This run uses the IHP SG13G2 PDK with a modified .lib file. The gates' delay, capacitance and power values were changed, so the results differ from those of the original IHP SG13G2. The other PDK files (.lef, .gds, wire RC) are unchanged.

--- config.mk ---
export PLATFORM = ihp-sg13g2
export DESIGN_NAME = gate_selftest_ctrl
export DESIGN_NICKNAME = d
export VERILOG_FILES = /design/src/rtl/gate_selftest_ctrl.sv
export SDC_FILE = /design/constraint.sdc
export NUM_CORES = 1
export LEC_CHECK = 0
export ABC_AREA = 1
export BUFFER_PORTS_ARGS = -buffer_cell sg13g2_buf_2
export CAP_MARGIN = 20
export CORE_UTILIZATION = 25
export CTS_BUF_LIST = sg13g2_buf_8
export DETAILED_ROUTE_END_ITERATION = 8
export LIB_FILES = /design/modified/sg13g2_stdcell_typ_1p20V_25C.lib
export SYNTH_ARGS = -nofsm -noshare
export SYNTH_HDL_FRONTEND = slang
export SYNTH_SLANG_ARGS = --single-unit
--- constraint.sdc ---
create_clock -name clk -period 1.1 [get_ports clk]
set_input_delay 0.22 -clock clk [delete_from_list [all_inputs] [get_ports clk]]
set_output_delay 0.22 -clock clk [all_outputs]
set_load 0.02 [all_outputs]
--- src/rtl/gate_selftest_ctrl.sv ---
// gate_selftest_ctrl: BIST sequencer that walks basic_gates through all four (A,B)
// inputs, checks the outputs against the golden truth table and reports diagnostics.
module gate_selftest_ctrl #(
    parameter int SETTLE_CYCLES = 2,
    parameter int CNT_W         = 4
) (
    input  logic       clk,
    input  logic       rst_n,
    input  logic       start_i,
    input  logic       abort_i,
    output logic       gate_a_o,
    output logic       gate_b_o,
    input  logic [7:0] gate_out_i,
    output logic       busy_o,
    output logic       done_o,
    output logic       pass_o,
    output logic [3:0] fail_mask_o,
    output logic [7:0] fail_obs_o
);
    typedef enum logic [2:0] {IDLE, APPLY, SETTLE, CHECK, DONE} state_t;
    // Golden gate_out for v = 3..0, packed MSB-first
    localparam logic [31:0] GOLDEN = 32'h835A_56BC;
    state_t           state_q;
    logic [1:0]       v_q;
    logic [CNT_W-1:0] cnt_q;
    logic             gate_a_q, gate_b_q, busy_q, done_q, pass_q;
    logic [3:0]       fail_mask_q, fail_mask_d;
    logic [7:0]       fail_obs_q;
    logic             mismatch;
    assign mismatch    = gate_out_i != GOLDEN[{v_q, 3'b000} +: 8];
    assign fail_mask_d = fail_mask_q | (mismatch ? (4'b0001 << v_q) : 4'b0000);
    always_ff @(posedge clk or negedge rst_n) begin
        if (!rst_n) begin
            state_q     <= IDLE;
            v_q         <= 2'd0;
            cnt_q       <= '0;
            gate_a_q    <= 1'b0;
            gate_b_q    <= 1'b0;
            busy_q      <= 1'b0;
            done_q      <= 1'b0;
            pass_q      <= 1'b0;
            fail_mask_q <= 4'h0;
            fail_obs_q  <= 8'h00;
        end else begin
            done_q <= 1'b0;
            if (abort_i && state_q != IDLE) begin
                state_q  <= IDLE;
                busy_q   <= 1'b0;
                gate_a_q <= 1'b0;
                gate_b_q <= 1'b0;
            end else begin
                case (state_q)
                    IDLE: if (start_i) begin
                        fail_mask_q <= 4'h0;
                        fail_obs_q  <= 8'h00;
                        pass_q      <= 1'b0;
                        v_q         <= 2'd0;
                        busy_q      <= 1'b1;
                        state_q     <= APPLY;
                    end
                    APPLY: begin
                        {gate_a_q, gate_b_q} <= v_q;
                        cnt_q   <= CNT_W'(SETTLE_CYCLES);
                        state_q <= SETTLE;
                    end
                    SETTLE: begin
                        cnt_q <= cnt_q - CNT_W'(1);
                        if (cnt_q == CNT_W'(1)) state_q <= CHECK;
                    end
                    CHECK: begin
                        if (mismatch) begin
                            fail_mask_q <= fail_mask_d;
                            fail_obs_q  <= gate_out_i;
                        end
                        if (v_q == 2'd3) begin
                            state_q  <= DONE;
                            done_q   <= 1'b1;
                            busy_q   <= 1'b0;
                            pass_q   <= fail_mask_d == 4'h0;
                            gate_a_q <= 1'b0;
                            gate_b_q <= 1'b0;
                        end else begin
                            v_q     <= v_q + 2'd1;
                            state_q <= APPLY;
                        end
                    end
                    DONE:    state_q <= IDLE;
                    default: state_q <= IDLE;
                endcase
            end
        end
    end
    assign gate_a_o    = gate_a_q;
    assign gate_b_o    = gate_b_q;
    assign busy_o      = busy_q;
    assign done_o      = done_q;
    assign pass_o      = pass_q;
    assign fail_mask_o = fail_mask_q;
    assign fail_obs_o  = fail_obs_q;
endmodule

--- ihp-sg13g2_excerpts/config.mk ---
# Excerpt of ihp-sg13g2/config.mk
# A value set with ?= is a default, which the design's own settings replace.
export DONT_USE_CELLS += \
sg13g2_lgcp_1 \
sg13g2_sighold \
sg13g2_slgcp_1 \
sg13g2_dfrbp_2
export IO_PLACER_V ?= Metal2
export IO_PLACER_H ?= Metal3
export CORE_MARGIN ?= 17.5
export PLACE_DENSITY ?= 0.65
export MIN_ROUTING_LAYER    ?= Metal2
export MAX_ROUTING_LAYER    ?= Metal5
--- ihp-sg13g2_excerpts/tech.lef ---
# Excerpt of ihp-sg13g2/lef/sg13g2_tech.lef
LAYER Metal1
  TYPE ROUTING ;
  DIRECTION HORIZONTAL ;
  PITCH 0.42 ;
  WIDTH 0.16 ;
END Metal1
LAYER Metal2
  TYPE ROUTING ;
  DIRECTION VERTICAL ;
  PITCH 0.48 ;
  WIDTH 0.20 ;
END Metal2
LAYER Metal3
  TYPE ROUTING ;
  DIRECTION HORIZONTAL ;
  PITCH 0.42 ;
  WIDTH 0.20 ;
END Metal3
LAYER Metal4
  TYPE ROUTING ;
  DIRECTION VERTICAL ;
  PITCH 0.48 ;
  WIDTH 0.20 ;
END Metal4
LAYER Metal5
  TYPE ROUTING ;
  DIRECTION HORIZONTAL ;
  PITCH 0.42 ;
  WIDTH 0.20 ;
END Metal5
# Excerpt of ihp-sg13g2/lef/sg13g2_stdcell.lef
SITE CoreSite
  CLASS CORE ;
  SIZE 0.48 BY 3.78 ;
END CoreSite
--- ihp-sg13g2_excerpts/setRC.tcl ---
# Excerpt of ihp-sg13g2/setRC.tcl
# Resistance in kohm and capacitance in pF, per um of wire. Final timing uses extracted values instead.
set_layer_rc -layer Metal2 -resistance 2.53519E-03 -capacitance 1.69121E-04
set_layer_rc -layer Metal3 -resistance 1.54329E-03 -capacitance 1.82832E-04
set_layer_rc -layer Metal4 -resistance 6.31424E-04 -capacitance 1.66454E-04
set_layer_rc -layer Metal5 -resistance 6.84051E-04 -capacitance 8.57431E-05
set_wire_rc -signal -resistance 2.07259E-03 -capacitance 1.73072E-04
set_wire_rc -clock -resistance 2.48603E-03 -capacitance 1.44812E-04
--- ihp-sg13g2_excerpts/modified/cells.lib ---
/* Modified .lib (not the original IHP SG13G2 values) */
/* An excerpt, not the whole library; the values are the modified ones that the flow read. Cells:
   for some kinds of gate, the type with the most total area after synthesis of the first run. It
   also covers part of the worst setup path after layout of the first run. Some of that path's arcs
   have their delay table, with only the index points near the path's slews and loads. The other
   tables are samples, cut to their first index points. Everything else is left out. */
/* /design/modified/sg13g2_stdcell_typ_1p20V_25C.lib (modified) */
library (sg13g2_stdcell_typ_1p20V_25C) {
  delay_model : table_lookup;
  capacitive_load_unit (1,pf);
  leakage_power_unit : "1pW";
  time_unit : "1ns";
  voltage_unit : "1V";
  nom_voltage : 1.2;
  power_lut_template (POWER_7x7ds1) {
    variable_1 : input_transition_time;
    variable_2 : total_output_net_capacitance;
  }
  lu_table_template (TIMING_DELAY_7x7ds1) {
    variable_1 : input_net_transition;
    variable_2 : total_output_net_capacitance;
  }
  power_lut_template (passive_POWER_7x1ds1) {
    variable_1 : input_transition_time;
  }
  cell (sg13g2_a221oi_1) {
    area : 14.5152;
    cell_leakage_power : 126.285;
    pin (Y) {
      direction : "output";
      function : "!((A1*A2)+(B1*B2)+C1)";
      timing () {
        related_pin : "A1";
        timing_sense : negative_unate;
        timing_type : combinational;
        cell_rise (TIMING_DELAY_7x7ds1) {
          index_1 ("0.0186, 0.0966, 0.174");
          index_2 ("0.001, 0.0234, 0.039");
          values ( \
            "0.0790246, 0.227439, 0.329242", \
            "0.100001, 0.249972, 0.352028", \
            "0.11456, 0.266957, 0.36923" \
          );
        }
      }
    }
    pin (A1) {
      direction : "input";
      capacitance : 0.00264023;
    }
    pin (A2) {
      direction : "input";
      capacitance : 0.0026722;
    }
    pin (B1) {
      direction : "input";
      capacitance : 0.00260283;
    }
    pin (B2) {
      direction : "input";
      capacitance : 0.00268833;
    }
    pin (C1) {
      direction : "input";
      capacitance : 0.00254175;
    }
  }
  cell (sg13g2_buf_1) {
    area : 7.2576;
    pin (X) {
      direction : "output";
      function : "A";
      timing () {
        related_pin : "A";
        timing_sense : positive_unate;
        timing_type : combinational;
        cell_rise (TIMING_DELAY_7x7ds1) {
          index_1 ("0.0186, 0.0966");
          index_2 ("0.001, 0.0234, 0.039");
          values ( \
            "0.0377727, 0.0876394, 0.120757", \
            "0.0630605, 0.113413, 0.146585" \
          );
        }
      }
    }
    pin (A) {
      direction : "input";
      capacitance : 0.00224076;
    }
  }
  cell (sg13g2_buf_4) {
    area : 14.5152;
    cell_leakage_power : 246.268;
    pin (X) {
      direction : "output";
      function : "A";
    }
    pin (A) {
      direction : "input";
      capacitance : 0.00366513;
    }
  }
  cell (sg13g2_dfrbpq_1) {
    area : 48.9888;
    cell_leakage_power : 469.675;
    pin (Q) {
      direction : "output";
      function : "IQ";
      timing () {
        related_pin : "CLK";
        timing_sense : non_unate;
        timing_type : rising_edge;
        cell_rise (TIMING_DELAY_7x7ds1) {
          index_1 ("0.0186, 0.0966, 0.174");
          index_2 ("0.0234, 0.039, 0.0648");
          values ( \
            "0.11964, 0.143031, 0.181841", \
            "0.140239, 0.163692, 0.202309", \
            "0.154035, 0.177482, 0.216093" \
          );
        }
      }
    }
    pin (CLK) {
      direction : "input";
      capacitance : 0.00196647;
      internal_power () {
        rise_power (passive_POWER_7x1ds1) {
          index_1 ("0.0186, 0.0966");
          values ( \
            "0.0124829, 0.0120464" \
          );
        }
      }
    }
    pin (D) {
      direction : "input";
      capacitance : 0.00100793;
    }
    pin (RESET_B) {
      direction : "input";
      capacitance : 0.00361153;
    }
    ff (IQ,IQN) {
      clear : "RESET_B'";
      clocked_on : "CLK";
      next_state : "D";
    }
  }
  cell (sg13g2_inv_1) {
    area : 5.4432;
    cell_leakage_power : 37.8019;
    pin (Y) {
      direction : "output";
      function : "!(A)";
      internal_power () {
        related_pin : "A";
        rise_power (POWER_7x7ds1) {
          index_1 ("0.0186, 0.0966");
          index_2 ("0.001, 0.0234");
          values ( \
            "0.0020498, 0.00263592", \
            "0.00204919, 0.00230965" \
          );
        }
      }
    }
    pin (A) {
      direction : "input";
      capacitance : 0.0026954;
    }
  }
  cell (sg13g2_inv_2) {
    area : 7.2576;
    pin (Y) {
      direction : "output";
      function : "!(A)";
      timing () {
        related_pin : "A";
        timing_sense : negative_unate;
        timing_type : combinational;
        cell_rise (TIMING_DELAY_7x7ds1) {
          index_1 ("0.0186, 0.0966");
          index_2 ("0.001, 0.0468");
          values ( \
            "0.00947735, 0.0446801", \
            "0.0178417, 0.0671595" \
          );
        }
      }
    }
    pin (A) {
      direction : "input";
      capacitance : 0.00533439;
    }
  }
  cell (sg13g2_nand2_1) {
    area : 7.2576;
    cell_leakage_power : 58.4968;
    pin (Y) {
      direction : "output";
      function : "!(A*B)";
      timing () {
        related_pin : "B";
        timing_sense : negative_unate;
        timing_type : combinational;
        cell_rise (TIMING_DELAY_7x7ds1) {
          index_1 ("0.0186, 0.0966");
          index_2 ("0.001, 0.0234");
          values ( \
            "0.0156227, 0.0532398", \
            "0.0308196, 0.0787491" \
          );
        }
      }
      internal_power () {
        related_pin : "B";
        rise_power (POWER_7x7ds1) {
          index_1 ("0.0186, 0.0966");
          index_2 ("0.001, 0.0234");
          values ( \
            "0.00274295, 0.00295042", \
            "0.00252844, 0.002759" \
          );
        }
      }
    }
    pin (A) {
      direction : "input";
      capacitance : 0.00210673;
    }
    pin (B) {
      direction : "input";
      capacitance : 0.00217403;
    }
  }
  cell (sg13g2_nor2_1) {
    area : 7.2576;
    cell_leakage_power : 82.0943;
    pin (Y) {
      direction : "output";
      function : "!(A+B)";
    }
    pin (A) {
      direction : "input";
      capacitance : 0.00209807;
    }
    pin (B) {
      direction : "input";
      capacitance : 0.00201415;
    }
  }
  cell (sg13g2_nor2b_2) {
    area : 12.7008;
    pin (Y) {
      direction : "output";
      function : "!(A+!B_N)";
      timing () {
        related_pin : "A";
        timing_sense : negative_unate;
        timing_type : combinational;
        cell_rise (TIMING_DELAY_7x7ds1) {
          index_1 ("0.0186, 0.0966, 0.174");
          index_2 ("0.001, 0.0468");
          values ( \
            "0.0205837, 0.111835", \
            "0.0343746, 0.135503", \
            "0.0413411, 0.158001" \
          );
        }
      }
    }
    pin (A) {
      direction : "input";
      capacitance : 0.00391344;
    }
    pin (B_N) {
      direction : "input";
      capacitance : 0.00184952;
    }
  }
  cell (sg13g2_o21ai_1) {
    area : 9.072;
    cell_leakage_power : 124.107;
    pin (Y) {
      direction : "output";
      function : "!((A1+A2)*B1)";
      timing () {
        related_pin : "A2";
        timing_sense : negative_unate;
        timing_type : combinational;
        cell_rise (TIMING_DELAY_7x7ds1) {
          index_1 ("0.0186, 0.0966");
          index_2 ("0.001, 0.0234, 0.039");
          values ( \
            "0.03626, 0.134146, 0.200716", \
            "0.0544964, 0.156235, 0.223024" \
          );
        }
      }
    }
    pin (A1) {
      direction : "input";
      capacitance : 0.00286582;
    }
    pin (A2) {
      direction : "input";
      capacitance : 0.00283951;
    }
    pin (B1) {
      direction : "input";
      capacitance : 0.00272819;
    }
  }
  cell (sg13g2_xor2_1) {
    area : 14.5152;
    cell_leakage_power : 101.649;
    pin (X) {
      direction : "output";
      function : "(A^B)";
      timing () {
        related_pin : "A";
        timing_sense : non_unate;
        timing_type : combinational;
        cell_rise (TIMING_DELAY_7x7ds1) {
          index_1 ("0.0186, 0.0966");
          index_2 ("0.001, 0.0234, 0.039");
          values ( \
            "0.0416956, 0.135374, 0.199533", \
            "0.0620111, 0.158875, 0.223243" \
          );
        }
      }
    }
    pin (A) {
      direction : "input";
      capacitance : 0.00511329;
    }
    pin (B) {
      direction : "input";
      capacitance : 0.00457069;
    }
  }
}
Results with the modified .lib:
# --- The excerpt's cells in the synthesized netlist of the first run ---
synth_cells_by_type:
  columns: ["lib_cell", "n", "total_area_um2"]
  rows:
  - ["dfrbpq_1", 26, 1273.7]
  - ["nand2_1", 59, 428.2]
  - ["inv_1", 21, 114.3]
  - ["o21ai_1", 10, 90.7]
  - ["nor2_1", 11, 79.8]
  - ["xor2_1", 2, 29.0]
  - ["inv_2", 3, 21.8]
  - ["a221oi_1", 1, 14.5]
  - ["buf_4", 1, 14.5]
  - ["nor2b_2", 1, 12.7]
  - ["types not in the excerpt (11)", 36, 346.5]
  - ["total", 171, 2425.8]

# --- Worst setup path after layout of the first run, arc by arc ---
# With extracted wires. A load is pins plus wire; the timer also models wire resistance, so a delay can differ from the table's value at that load.
layout_path_start:
  path_type: "reg-to-reg"
  launch_clock_arrival_ns: 0.1051
layout_path_arcs:
  columns: ["lib_cell", "arc", "edge_in_out", "input_wire_delay_ns", "in_slew_ns", "load_cap_pF", "cell_delay_ns"]
  rows:
  - ["dfrbpq_1", "CLK -> Q", "rise -> rise", 0.0000, 0.0208, 0.0327, 0.1340]
  - ["nand2_2", "B -> Y", "rise -> fall", 0.0001, 0.0744, 0.0252, 0.0637]
  - ["inv_2", "A -> Y", "fall -> rise", 0.0002, 0.0534, 0.0169, 0.0275]
  - ["nand2_2", "B -> Y", "rise -> fall", 0.0003, 0.0244, 0.0027, 0.0230]
  - ["nand2_1", "A -> Y", "fall -> rise", 0.0000, 0.0147, 0.0047, 0.0190]
  - ["nand2_2", "A -> Y", "rise -> fall", 0.0000, 0.0185, 0.0043, 0.0206]
  - ["nor2b_2", "A -> Y", "fall -> rise", 0.0000, 0.0148, 0.0050, 0.0278]
  - ["nand2_2", "A -> Y", "rise -> fall", 0.0000, 0.0260, 0.0179, 0.0398]
  - ["o21ai_1", "A2 -> Y", "fall -> rise", 0.0002, 0.0377, 0.0079, 0.0711]
  - ["buf_1", "A -> X", "rise -> rise", 0.0000, 0.0690, 0.0256, 0.1087]
  - ["buf_1", "A -> X", "rise -> rise", 0.0002, 0.0841, 0.0222, 0.1064]
  - ["nand2_1", "A -> Y", "rise -> fall", 0.0002, 0.0744, 0.0034, 0.0340]
  - ["nand2_1", "B -> Y", "fall -> rise", 0.0000, 0.0242, 0.0015, 0.0176]
layout_path_end:
  arrival_time_ns: 0.7997
  required_time_ns: 1.1447
  setup_slack_ns: 0.3451

Results with the modified .lib:
==> results list, run 1 <==
- The worst setup path is launched from a register.
- Half-perimeter wire length after placement: 3406 um
- The tree is rooted in a sg13g2_buf_8.
- The total area inside the core boundary comes to 9253 sq um.
* Crit path capture type: register
* Share of the clock period used by the worst path after layout: 68.63%
* Main combinational cell family by area after synthesis: simple AND/OR/NAND/NOR gates
- Gate Count Post-Synth: 171
- VDD sags by at most 7176 uV.
- Routability congestion estimate: 0.4552
- Once the floorplan was initialized, standard cells occupied 26.22% of the core.
* Critical path peak fanout: 7
- Clock network latency to the later pin of the worst-skew pair: 110 ps
- The number of gates resized after CTS was 0.
* Hold depth: 2
- Nets@finish: 222
* Worst-Margin Slew: 142.9 ps
- Count of state elements after synthesis: 26
- Of the synthesized area, sequential elements account for 52.51%.
* Via count of the first global-routing pass: 1,185
- Of the cells placed in the final design, the portion with a size suffix greater than 1 is 20.95%.
- Worst Hold Class: register to register
* Final-report setup violation count: 0
- DR vias: 1,135
- Leakage power of the design: 321.6 nW
- Initial DRC count: 43
* Max-Slew Margin vs Limit: 94.30%
- For the worst setup path, the data required time is 1140 ps.
* Top achievable clock speed: 1325 MHz
* Average size of a mapped cell: 14.19 sq um
- Final Critical Period: 754.9 ps
* Cell Pwr Density: 1245 nW/um^2
* Post-route clock skew: 2.423 ps
* Register-to-register setup slack: 350 ps
- Using the TritonRoute via totals, the vias-per-cell ratio works out to 5.405.
* Post-Syn Nets: 183
* Worst-case setup margin in the final layout: 345.1 ps
* Final Util: 30.59%
- Area fraction in compound gates after synthesis: 5.159%
* Global-route wire length before repair: 7048 um
* Area share of xor/xnor cells in the synthesized design: 1.795%
- In the final timing run, aggregate negative setup slack is 0 ps.
- Entering global routing, the biggest net connects 9 pins.
* Unrepaired setup endpoints after global routing: no
- Total clock sinks: 26
- Worst slack on hold paths: 148.1 ps
- Measured in cells, the most critical reg-to-reg path has a length of 12.
- End point of the most critical hold path: fail_obs_o[0]
- 29 I/O pins were placed.
- WP data arrival: 800 ps
- Number of buffers added for setup after CTS: 0
- Reg clk slew, reported paths: 20 ps
- Number of antenna violations at the first check in global routing: 0
* Total number of H-tree levels: 2
- In this run the most critical hold path is launched from fail_obs_o[0].
* Area share of and/or/nand/nor cells after synthesis: 33.96%
* Number of hold buffers added after CTS: 0
- TritonCTS clock tree: done
- Number of hold-slack violations in the final timing report: 0
* Count of inserted antenna diode cells: 0
* Filler cell count in the final layout: 636
- Max-cap violations in this run came to 0.
- Die X: 133.5 um
* Port-buffer cells: 28
- Top library cells by usage in the layout, fill and taps aside: 59 x sg13g2_nand2_1, 29 x sg13g2_buf_2, 26 x sg13g2_dfrbpq_1
- Count of distinct cell types in the synthesized netlist: 21
* Pre-CTS WS: 242.0 ps
- Multiplexer share of the synthesized area: 0%
* Total track usage: 3.611%
- The critical path is of the register to register type.
* Post-synthesis cell area: 2426 sq um
* Area growth from synthesis to layout: 16.68%
- DRT antenna net count: 0
- Max-fanout violation count: 0
- Commonest non-fill, non-tap cell in the layout: sg13g2_nand2_1
- Final count of pins violating max slew: 0
- In the routed design, unresolved DRC markers number 0.
- Die ar.: 17,820 sq um
- Die boundary height: 133.5 um
- The clock passes through at most 2 buffers.
- TritonCTS created 5 clock buffers.
- The flow ran to the end, and the final reports show no timing, DRC or antenna violations.
* Well-Tap Cells: 0
* Number of rows in the core area: 25
- Reg-to-reg startpoint: v_q[1]
- In this run the critical register-to-register path is captured at fail_obs_o[3].
- Overflow left after global routing: 0
- After detailed routing, the average wire length per cell comes to 20.90 um.
- Number of warning messages in the yosys log: 1
- Detailed Routing Iterations Pass 1: 4
- The routed design has 4388 um of wire.
==> how the worst max path moves through the flow <==
stage | start | endpoint | slack [ps]
final | v_q[1] | fail_obs_o[3] | 350
after CTS | v_q[1] | fail_obs_o[1] | 340
after global routing | v_q[1] | fail_obs_o[3] | 260
after detailed placement | gate_out_i[5] | fail_obs_o[1] | 240
after global placement | gate_out_i[2] | fail_obs_o[1] | 270
after floorplan | gate_out_i[5] | fail_mask_o[0] | 440
==> registers in the layout, indices dropped and copies added (netlist names) <==
name,flops
fail_mask_o,4
done_o,1
v_q,2
state_q,3
pass_o,1
cnt_q,4
gate_a_o,1
busy_o,1
fail_obs_o,8
gate_b_o,1
==> logic make-up after synthesis <==
family	after synthesis
XOR/XNOR	3
buffers and inverters	26
AO/OA/AOI/OAI	13
AND/OR/NAND/NOR	103
flip-flops	26
==> per-layer routing <==
| layer | global-route usage [%] | wire length, um | up-vias | part of all wire, % |
|---|---|---|---|---|
| Metal1 | - | - | 629 | - |
| Metal2 | 9.110 | 2362 | 494 | 54 |
| Metal3 | 5.734 | 1971 | 12 | 45 |
| Metal4 | 0 | 54 | 0 | 1.2 |
| Metal5 | 0 | 0 | - | 0 |
==> synth_stat cells (all sizes together) <==
master | count | share of area [%]
dfrbpq | 26 | 53
xnor2 | 1 | 0.60
nand3 | 8 | 3.0
buf | 2 | 0.97
o21ai | 10 | 3.7
inv | 24 | 5.6
nor3 | 6 | 2.2
nand2b | 9 | 3.4
xor2 | 2 | 1.2
a221oi | 1 | 0.60
a22oi | 1 | 0.45
nor2b | 3 | 1.3
nand4 | 1 | 0.45
nor2 | 13 | 4.2
nand2 | 63 | 19
a21oi | 1 | 0.37
==> final cells by class <==
type                            instances  area [sq um]  share of cell area, %
Clock inverter                          2         10.89                 0.3846
Timing Repair Buffer                   34         299.4                  10.58
Sequential cell                        26          1274                  45.00
Inverter                               24         136.1                  4.808
Clock buffer                            5         117.9                  4.167
Multi-Input combinational cell        119         992.5                  35.06
==> critical path, stage by stage, from the launching register on <==
cell	delay (ps)
sg13g2_dfrbpq_1	130
sg13g2_nand2_2	60
sg13g2_inv_2	30
sg13g2_nand2_2	20
sg13g2_nand2_1	20
sg13g2_nand2_2	20
sg13g2_nor2b_2	30
sg13g2_nand2_2	40
sg13g2_o21ai_1	70
sg13g2_buf_1	110
sg13g2_buf_1	110
sg13g2_nand2_1	30
sg13g2_nand2_1	20
==> per-stage QoR <==
| step | area, sq um | power [mW] | std cells |
|---|---|---|---|
| finish | 2830 | 3.523 | 210 |
| global route | 2830 | 3.729 | 210 |
| CTS | 2830 | 3.562 | 210 |
| detailed placement | 2702 | 2.949 | 203 |
| global placement | 2702 | 2.940 | 203 |
| floorplan | 2426 | 2.645 | 171 |
==> where the power goes <==
part | switching (mW) | internal (mW) | total [mW]
sequential | 0.0994 | 1.90 | 2.00
clock | 0.200 | 0.396 | 0.597
combinational | 0.454 | 0.476 | 0.929
total | 0.753 | 2.77 | 3.52
No activity file was read; power rests on OpenSTA's default activity.
==> inputs of run 2 (changes only) <==
- clock period: 1.1 -> 0.8 ns (I/O delays scaled with it)
Results with the modified .lib:
==> run 2 against run 1 <==
  * Global-route usage down 0.14 points
  * Worst hold slack worse by 1.7 ps
  * Critical endpoint is now fail_obs_o[5]
  * Critical path depth is 1 lower
  * Via count decreased by 2.6%
  * Core utilization is 0.39 points higher
  * Critical path type unchanged
  * Clock skew about the same
  * Combinational power increased by 42%
  * Power up 38%
  * Cell count grew 2.4%
  * Maximum frequency is 9.5% higher
  * Highest routed layer unchanged
==> results list, run 2 (synthesized netlist as in run 1, its figures left out) <==
* Result of the run: finished, final reports clean (unchanged)
- The source-to-sink clock delay at the later pin of the worst-skew pair was 100 ps (was 110 ps).
- Top library cells by usage in the layout, fill and taps aside: 59 x sg13g2_nand2_1, 29 x sg13g2_buf_2, 26 x sg13g2_dfrbpq_1 (unchanged).
- Reg clk slew, reported paths: 20 ps (about the same)
- Category of the critical setup timing path: register to register (unchanged)
- Flip-flop count of the largest register after layout: 8 (unchanged)
* Reported max-cap violation count: 0 (unchanged)
- The share of the cycle needed by the critical path after routing came to 86.21% (was 68.63%).
* Fraction of final layout cells sized beyond drive strength 1: 20.47% (was 20.95%)
- Kind of launch point of the worst setup path: register (unchanged)
- The maximum clock path buffer count came to 2 (unchanged).
- Well-Tap Cells: 0 (unchanged)
- The total die area came to 17,820 sq um (unchanged).
- The post-detailed-route count of antenna-violating nets came to 0 (unchanged).
* Die boundary height: 133.5 um (unchanged)
- The routability congestion estimate was 0.4572 (was 0.4552).
- The top-level port count came to 29 (unchanged).
* Nets@finish: 227 (was 222)
- The reported leakage power came to 319.5 nW (was 321.6 nW).
- The number of endpoints with negative hold slack in the final report came to 0 (unchanged).
- The achievable clock frequency is 1450 MHz (was 1325 MHz).
- The number of max-fanout violations in the final report was 0 (unchanged).
* Total wirelength of the detailed-routed design: 4287 um (was 4388 um)
- The area of the core region is 9253 sq um (unchanged).
- Number of remaining DRC errors: 0 (unchanged)
* Overflow left after global routing: 0 (unchanged)
- The clock root buffer was sg13g2_buf_8 (unchanged).
- Total internal power: 3.832 mW (was 2.770 mW)
* Mean routed wirelength per cell: 19.94 um (was 20.90 um)
- The horizontal die dimension came to 133.5 um (unchanged).
* VDD IR-drop max: 12,530 uV (was 7176 uV)
- Final-report setup violation count: 0 (unchanged)
* Number of vias per cell: 5.144 (was 5.405)
* Starting density of the core: 26.22% (unchanged)
- Detailed Routing Iterations Pass 1: 4 (unchanged)
* Routed length on Metal3: 1936 um (was 1971 um)
- Total clock sinks: 26 (unchanged)
* Placed cell count: 206 (was 203)
- Crit path capture type: register (unchanged)
* Count of cells resized by post-cts repair: 0 (unchanged)
* Worst-case setup margin in the final layout: 110.3 ps (was 345.1 ps)
- The summed area of non-filler cells in the final layout is 2867 sq um (was 2830 sq um).
* Commonest non-fill, non-tap cell in the layout: sg13g2_nand2_1 (unchanged)
* Maximum number of pins on one net before global-route repair: 9 (unchanged)
- The switching power total was 1.032 mW (was 0.7532 mW).
* Post-Layout Cell Count: 215 (was 210)
- Uppermost layer routed: Metal4 (unchanged)
- The wire length of the first global-routing pass was 6796 um (was 7048 um).
- The number of fillers in the final layout came to 639 (was 636).
- The number of placement rows is 25 (unchanged).
- The largest clock skew in the final design is 2.446 ps (was 2.423 ps).
- The sum of routed wire segments on Metal2 came to 2308 um (was 2362 um).
- Number of antenna violations at the first check in global routing: 0 (unchanged)
- Total track usage: 3.468% (was 3.611%)
- The post-route setup TNS is 0 ps (unchanged).
- Final count of pins violating max slew: 0 (unchanged)
- The antenna cell count was 0 (unchanged).
- The count of port buffers added during placement came to 28 (unchanged).
- Area growth from synthesis to layout: 18.17% (was 16.68%)
- The logic gate share of total power was 27.1% (was 26.4%).
- TritonCTS Buffers: 5 (unchanged)
* Part of the total power dissipated in the clock network: 16.5% (was 16.9%)
- The headroom to the max-slew limit came to 95.25% (was 94.30%).
* Unrepaired setup endpoints after global routing: no (unchanged)
* TritonCTS clock tree: done (unchanged)
* Req. time, crit path: 840 ps (was 1140 ps)
- Critical path peak fanout: 7 (unchanged)
- The type of the most critical hold path was register to register (unchanged).
* Total number of H-tree levels: 2 (unchanged)
* Part of the power in registers: 56.4% (was 56.7%)
- Half-perimeter wire length after placement: 3536 um (was 3406 um)
* Metal4 wire length: 42 um (was 54 um)
* WP data arrival: 730 ps (was 800 ps)
- Initial DRC count: 61 (was 43)
- Cell Pwr Density: 1697 nW/um^2 (was 1245 nW/um^2)
- The cell area after placement came to 2723 sq um (was 2702 sq um).
* Switching fraction of total power: 21.22% (was 21.38%)
* Final Critical Period: 689.7 ps (was 754.9 ps)
- Via count of the first global-routing pass: 1,116 (was 1,185)
- Pre-CTS WS: 16.12 ps (was 242.0 ps)
* Worst-Margin Slew: 119.1 ps (was 142.9 ps)
* DR vias: 1,106 (was 1,135)
==> run 2: changes by cell type in the layout (fill, tap and decap cells not counted), sizes merged <==
cell  delta
buf      +5
==> run 2: cell type report <==
cell class	count	area (sq um)	share of cell area, %
clock buffer	5	117.9	4.114
clock inverter	2	10.89	0.3797
timing repair buffer	39	335.7	11.71
sequential	26	1274	44.43
multi-input combinational	119	992.5	34.62
inverter	24	136.1	4.747
==> run 2: repair_timing <==
action	in CTS	in global routing
setup endpoints to repair	0	6
setup buffers	0	2
hold buffers	0	0
endpoints found under the hold margin	0	0
==> run 2: layer usage <==
metal   track usage (%)  vias up
Metal5                0        -
Metal2            8.554      464
Metal4                0        0
Metal1                -      637
Metal3            5.654        5
==> run 2: worst paths after layout <==
| kind | depth (start not counted) | slack, ps | to | start |
|---|---|---|---|---|
| worst max-delay path | 11 | 110 | fail_obs_o[5] | v_q[1] |
| worst min-delay path | 2 | 150 | fail_obs_o[2] | fail_obs_o[2] |
| worst max register to register | 11 | 110 | fail_obs_o[5] | v_q[1] |
| worst min register to register | 2 | 150 | fail_obs_o[2] | fail_obs_o[2] |
| max in group asynchronous | 2 | 460 | fail_mask_o[1] | rst_n |
| min in group asynchronous | 1 | 190 | fail_obs_o[6] | rst_n |
==> run 2: critical path: stages (launching register included) <==
cell and delay (ps):
sg13g2_dfrbpq_1 130, sg13g2_nand2_2 60, sg13g2_inv_2 30, sg13g2_nand2_2 20, sg13g2_nand2_1 20, sg13g2_nand2_2 20, sg13g2_nor2b_2 30, sg13g2_nand2_2 40
sg13g2_o21ai_1 100, sg13g2_buf_1 120, sg13g2_nand2_1 30, sg13g2_nand2_1 20
==> run 2: through the flow <==
step           hold slack, ps  total power, mW  utilization (%)
2_1_floorplan           144.8            3.637                -
3_3_place_gp            144.7            4.062            29.43
3_5_place_dp            144.7            4.076            29.43
4_1_cts                 148.8            4.893            30.82
5_1_grt                 155.4            5.141            30.98
6_report                146.4            4.865            30.98
==> run 2: power by group through the flow <==
| stage | Combinational (mW) | Sequential [mW] | Clock [mW] |
|---|---|---|---|
| floorplan | 0.786 | 2.85 | 0 |
| global placement | 1.30 | 2.76 | 0 |
| detailed placement | 1.31 | 2.77 | 0 |
| CTS | 1.32 | 2.75 | 0.821 |
| global route | 1.48 | 2.78 | 0.878 |
| finish | 1.32 | 2.75 | 0.803 |
==> inputs of run 3 (changes only) <==
- BUFFER_PORTS_ARGS: -buffer_cell sg13g2_buf_2 -> default
- DONT_BUFFER_PORTS: default -> 1
Results with the modified .lib:
==> run 3 against run 2 <==
  * First-iteration DRC count is 16% lower
  * Die area did not move
  * Core utilization down 3.0 points
  * Clock skew barely moved
  * Clock power increased by 1%
  * Setup slack worse by 10 ps
  * Non-clock buffer count shrank 32
  * Register-to-register slack about the same
  * Critical path depth is 1 higher
  * Critical path type unchanged
  * Critical endpoint is now fail_mask_o[3]
  * Largest cell class unchanged
  * Highest routed layer unchanged
==> results list, run 3 (synthesized netlist as in run 1, its figures left out) <==
- The top-level port count is 29 (unchanged).
* GR Metal3 Demand/Resource: 5.954% (was 5.654%)
- The relative area change from synthesis to final layout was 6.732% (was 18.17%).
- The average via count per standard cell is 5.590 (was 5.144).
- Part of the total power dissipated in the clock network: 17.4% (was 16.5%)
- CTS Buffer Depth: 2 (unchanged)
- The biggest cell delay along the critical path was 140 ps (was 130 ps).
* Category of cells accounting for the largest share of critical-path delay: simple AND/OR/NAND/NOR gates (unchanged)
- Overflow left after global routing: 0 (unchanged)
- The summed area of non-filler cells in the final layout came to 2589 sq um (was 2867 sq um).
* WP data arrival: 740 ps (was 730 ps)
* Count of inserted antenna diode cells: 0 (unchanged)
- The post-route setup TNS is 0 ps (unchanged).
* Starting density of the core: 26.22% (unchanged)
- The detailed placer's ending HPWL was 3374 um (was 3536 um).
- DRT antenna net count: 0 (unchanged)
- Cells traversed along the worst timing path: nand2_2 -> inv_2 -> nand2_2 -> nand2_1 -> nand2_2 -> nor2b_2 -> nand2_2 -> o21ai_1 -> buf_1 -> buf_1 -> nand2_1 -> nand2_1 (was nand2_2 -> inv_2 -> nand2_2 -> nand2_1 -> nand2_2 -> nor2b_2 -> nand2_2 -> o21ai_1 -> buf_1 -> nand2_1 -> nand2_1).
- Result of the run: finished, final reports clean (unchanged)
- The count of port buffers added during placement is 0 (was 28).
- Category of the critical setup timing path: register to register (unchanged)
* Crit path capture type: register (unchanged)
- The Metal2 track demand over resource in global routing was 8.475% (was 8.554%).
* Final-report setup violation count: 0 (unchanged)
* Global-route wire length before repair: 6789 um (was 6796 um)
- The pin count of the biggest net entering global routing is 27 (was 9).
- The max-slew violation count is 0 (unchanged).
- The most used cell along the critical path was sg13g2_nand2_2 (unchanged).
- The number of clock sinks is 26 (unchanged).
- The number of max-cap violations is 0 (unchanged).
- Total number of H-tree levels: 2 (unchanged)
- Die X: 133.5 um (unchanged)
* Global-route layer with the greatest usage: Metal2 (unchanged)
- Worst-Margin Slew: 117.1 ps (was 119.1 ps)
* Max-fanout violation count: 0 (unchanged)
- The detailed-routing iteration count for the pre-antenna-repair pass was 4 (unchanged).
- The number of violations reported at the end of detailed-routing iteration 0 came to 51 (was 61).
* Total internal power: 3.697 mW (was 3.832 mW)
- TritonCTS Buffers: 5 (unchanged)
- Mean routed wirelength per cell: 23.59 um (was 19.94 um)
- DR vias: 1,023 (was 1,106)
- Well-Tap Cells: 0 (unchanged)
* Commonest non-fill, non-tap cell in the layout: sg13g2_nand2_1 (unchanged)
* Placed cell areas: 2446 sq um (was 2723 sq um)
* Leakage power of the design: 331.1 nW (was 319.5 nW)
- Top achievable clock speed: 1429 MHz (was 1450 MHz)
- Via count of the first global-routing pass: 1,073 (was 1,116)
- The slowest stage cell on the critical path was sg13g2_dfrbpq_1 (unchanged).
* Nets@finish: 195 (was 227)
- TritonCTS clock tree: done (unchanged)
- Flip-flop count of the largest register after layout: 8 (unchanged)
* Max-Slew Margin vs Limit: 95.33% (was 95.25%)
- Metal4 wire length: 58 um (was 42 um)
- Kind of launch point of the worst setup path: register (unchanged)
* Fraction of final layout cells sized beyond drive strength 1: 8.743% (was 20.47%)
* Final Critical Period: 699.9 ps (was 689.7 ps)
- Number of hold-slack violations in the final timing report: 0 (unchanged)
- Combinational fraction of design power: 20.8% (was 27.1%)
* Top library cells by usage in the layout, fill and taps aside: 59 x sg13g2_nand2_1, 26 x sg13g2_dfrbpq_1, 23 x sg13g2_inv_1 (was 59 x sg13g2_nand2_1, 29 x sg13g2_buf_2, 26 x sg13g2_dfrbpq_1)
- Share of the clock period used by the worst path after layout: 87.49% (was 86.21%)
- Cell Pwr Density: 1811 nW/um^2 (was 1697 nW/um^2)
- The source-to-sink clock delay at the later pin of the worst-skew pair came to 100 ps (about the same).
- The type of the most critical hold path was input pin to register (was register to register).
- The routability congestion estimate came to 0.4647 (was 0.4572).
- Placeable core region: 9253 sq um (unchanged)
* Root buffer cell: sg13g2_buf_8 (unchanged)
* Req. time, crit path: 840 ps (about the same)
- Total wirelength of the detailed-routed design: 4317 um (was 4287 um)
- Buffer and inverter count on the worst path: 3 (was 2)
- Switching fraction of total power: 21.16% (was 21.22%)
- Number of remaining DRC errors: 0 (unchanged)
- The sequential share of power came to 61.8% (was 56.4%).
- Die boundary height: 133.5 um (unchanged)
* Reg clk slew, reported paths: 20 ps (about the same)
* Number of antenna violations at the first check in global routing: 0 (unchanged)
- The switching power total was 0.9923 mW (was 1.032 mW).
- The total global routing track utilization is 3.537% (was 3.468%).
* Die ar.: 17,820 sq um (unchanged)
- Routed length on Metal3: 1983 um (was 1936 um)
- The largest fanout of any net on the critical path was 7 (unchanged).
- The Metal4 layer usage reported by global route came to 0% (unchanged).
- Post-route clock skew: 2.930 ps (was 2.446 ps)
- Unrepaired setup endpoints after global routing: no (unchanged).
* Number of rows in the core area: 25 (unchanged)
* VDD IR-drop max: 12,140 uV (was 12,530 uV)
* Sum of routed wire segments on Metal2: 2276 um (was 2308 um)
- The number of gates resized after CTS is 0 (unchanged).
-- run 3: cell types whose count changed in the layout (fill, tap and decap cells not counted), sizes merged --
| cell | previous run | this run |
|---|---|---|
| buf | 44 | 12 |
-- run 3: worst reg2reg max path: cells and delay by family, from the launching register on --
family / cells / stage delay (ps)
flops: 1 / 140
buf+inv: 3 / 170
simple gates: 8 / 250
compound gates: 1 / 90
-- run 3: repair_timing --
action,CTS,global route
hold buffers,0,0
setup buffers,0,2
setup endpoints to repair,0,6
-- run 3: worst paths after layout --
check	start	endpoint	slack, ps	cells after the start
setup / recovery	v_q[1]	fail_mask_o[3]	100	12
hold / removal	abort_i	state_q[2]	90	1
setup reg to reg	v_q[1]	fail_mask_o[3]	100	12
hold reg to reg	cnt_q[2]	cnt_q[2]	160	2
max in group asynchronous	rst_n	cnt_q[1]	670	0
min in group asynchronous	rst_n	fail_obs_o[5]	110	0
-- run 3: power groups by stage --
stage / registers (mW) / clock network, mW / logic [mW]
2_1_floorplan: 2.85 / 0 / 0.786
3_3_place_gp: 2.93 / 0 / 0.936
3_5_place_dp: 2.94 / 0 / 0.951
4_1_cts: 2.92 / 0.838 / 0.963
5_1_grt: 2.95 / 0.891 / 1.13
6_report: 2.90 / 0.814 / 0.976
-- run 3: layer usage --
layer / share of wire (%) / vias up
Metal3: 46 / 11
Metal4: 1.3 / 0
Metal1: - / 569
Metal5: 0 / -
Metal2: 53 / 443
-- run 3: per-stage QoR --
step / setup WS (ps) / cells / hold WS [ps] / util (%) / total power [mW]
after global placement: 100.3 / 174 / 155.3 / 26.43 / 3.869
after detailed placement: 75.02 / 174 / 158.6 / 26.43 / 3.888
after CTS: 59.70 / 181 / 87.73 / 27.82 / 4.724
after global routing: 38.16 / 183 / 88.26 / 27.98 / 4.969
final: 100.1 / 183 / 90.29 / 27.98 / 4.690
after floorplan: 204.3 / 171 / 144.8 / - / 3.637
-- run 3: layout make-up --
type / count / area (sq um)
timing repair buffer: 7 / 58.06
clock inverter: 2 / 10.89
fill: 647 / 6664
multi-input combinational: 119 / 992.5
inverter: 24 / 136.1
sequential: 26 / 1274
clock buffer: 5 / 117.9
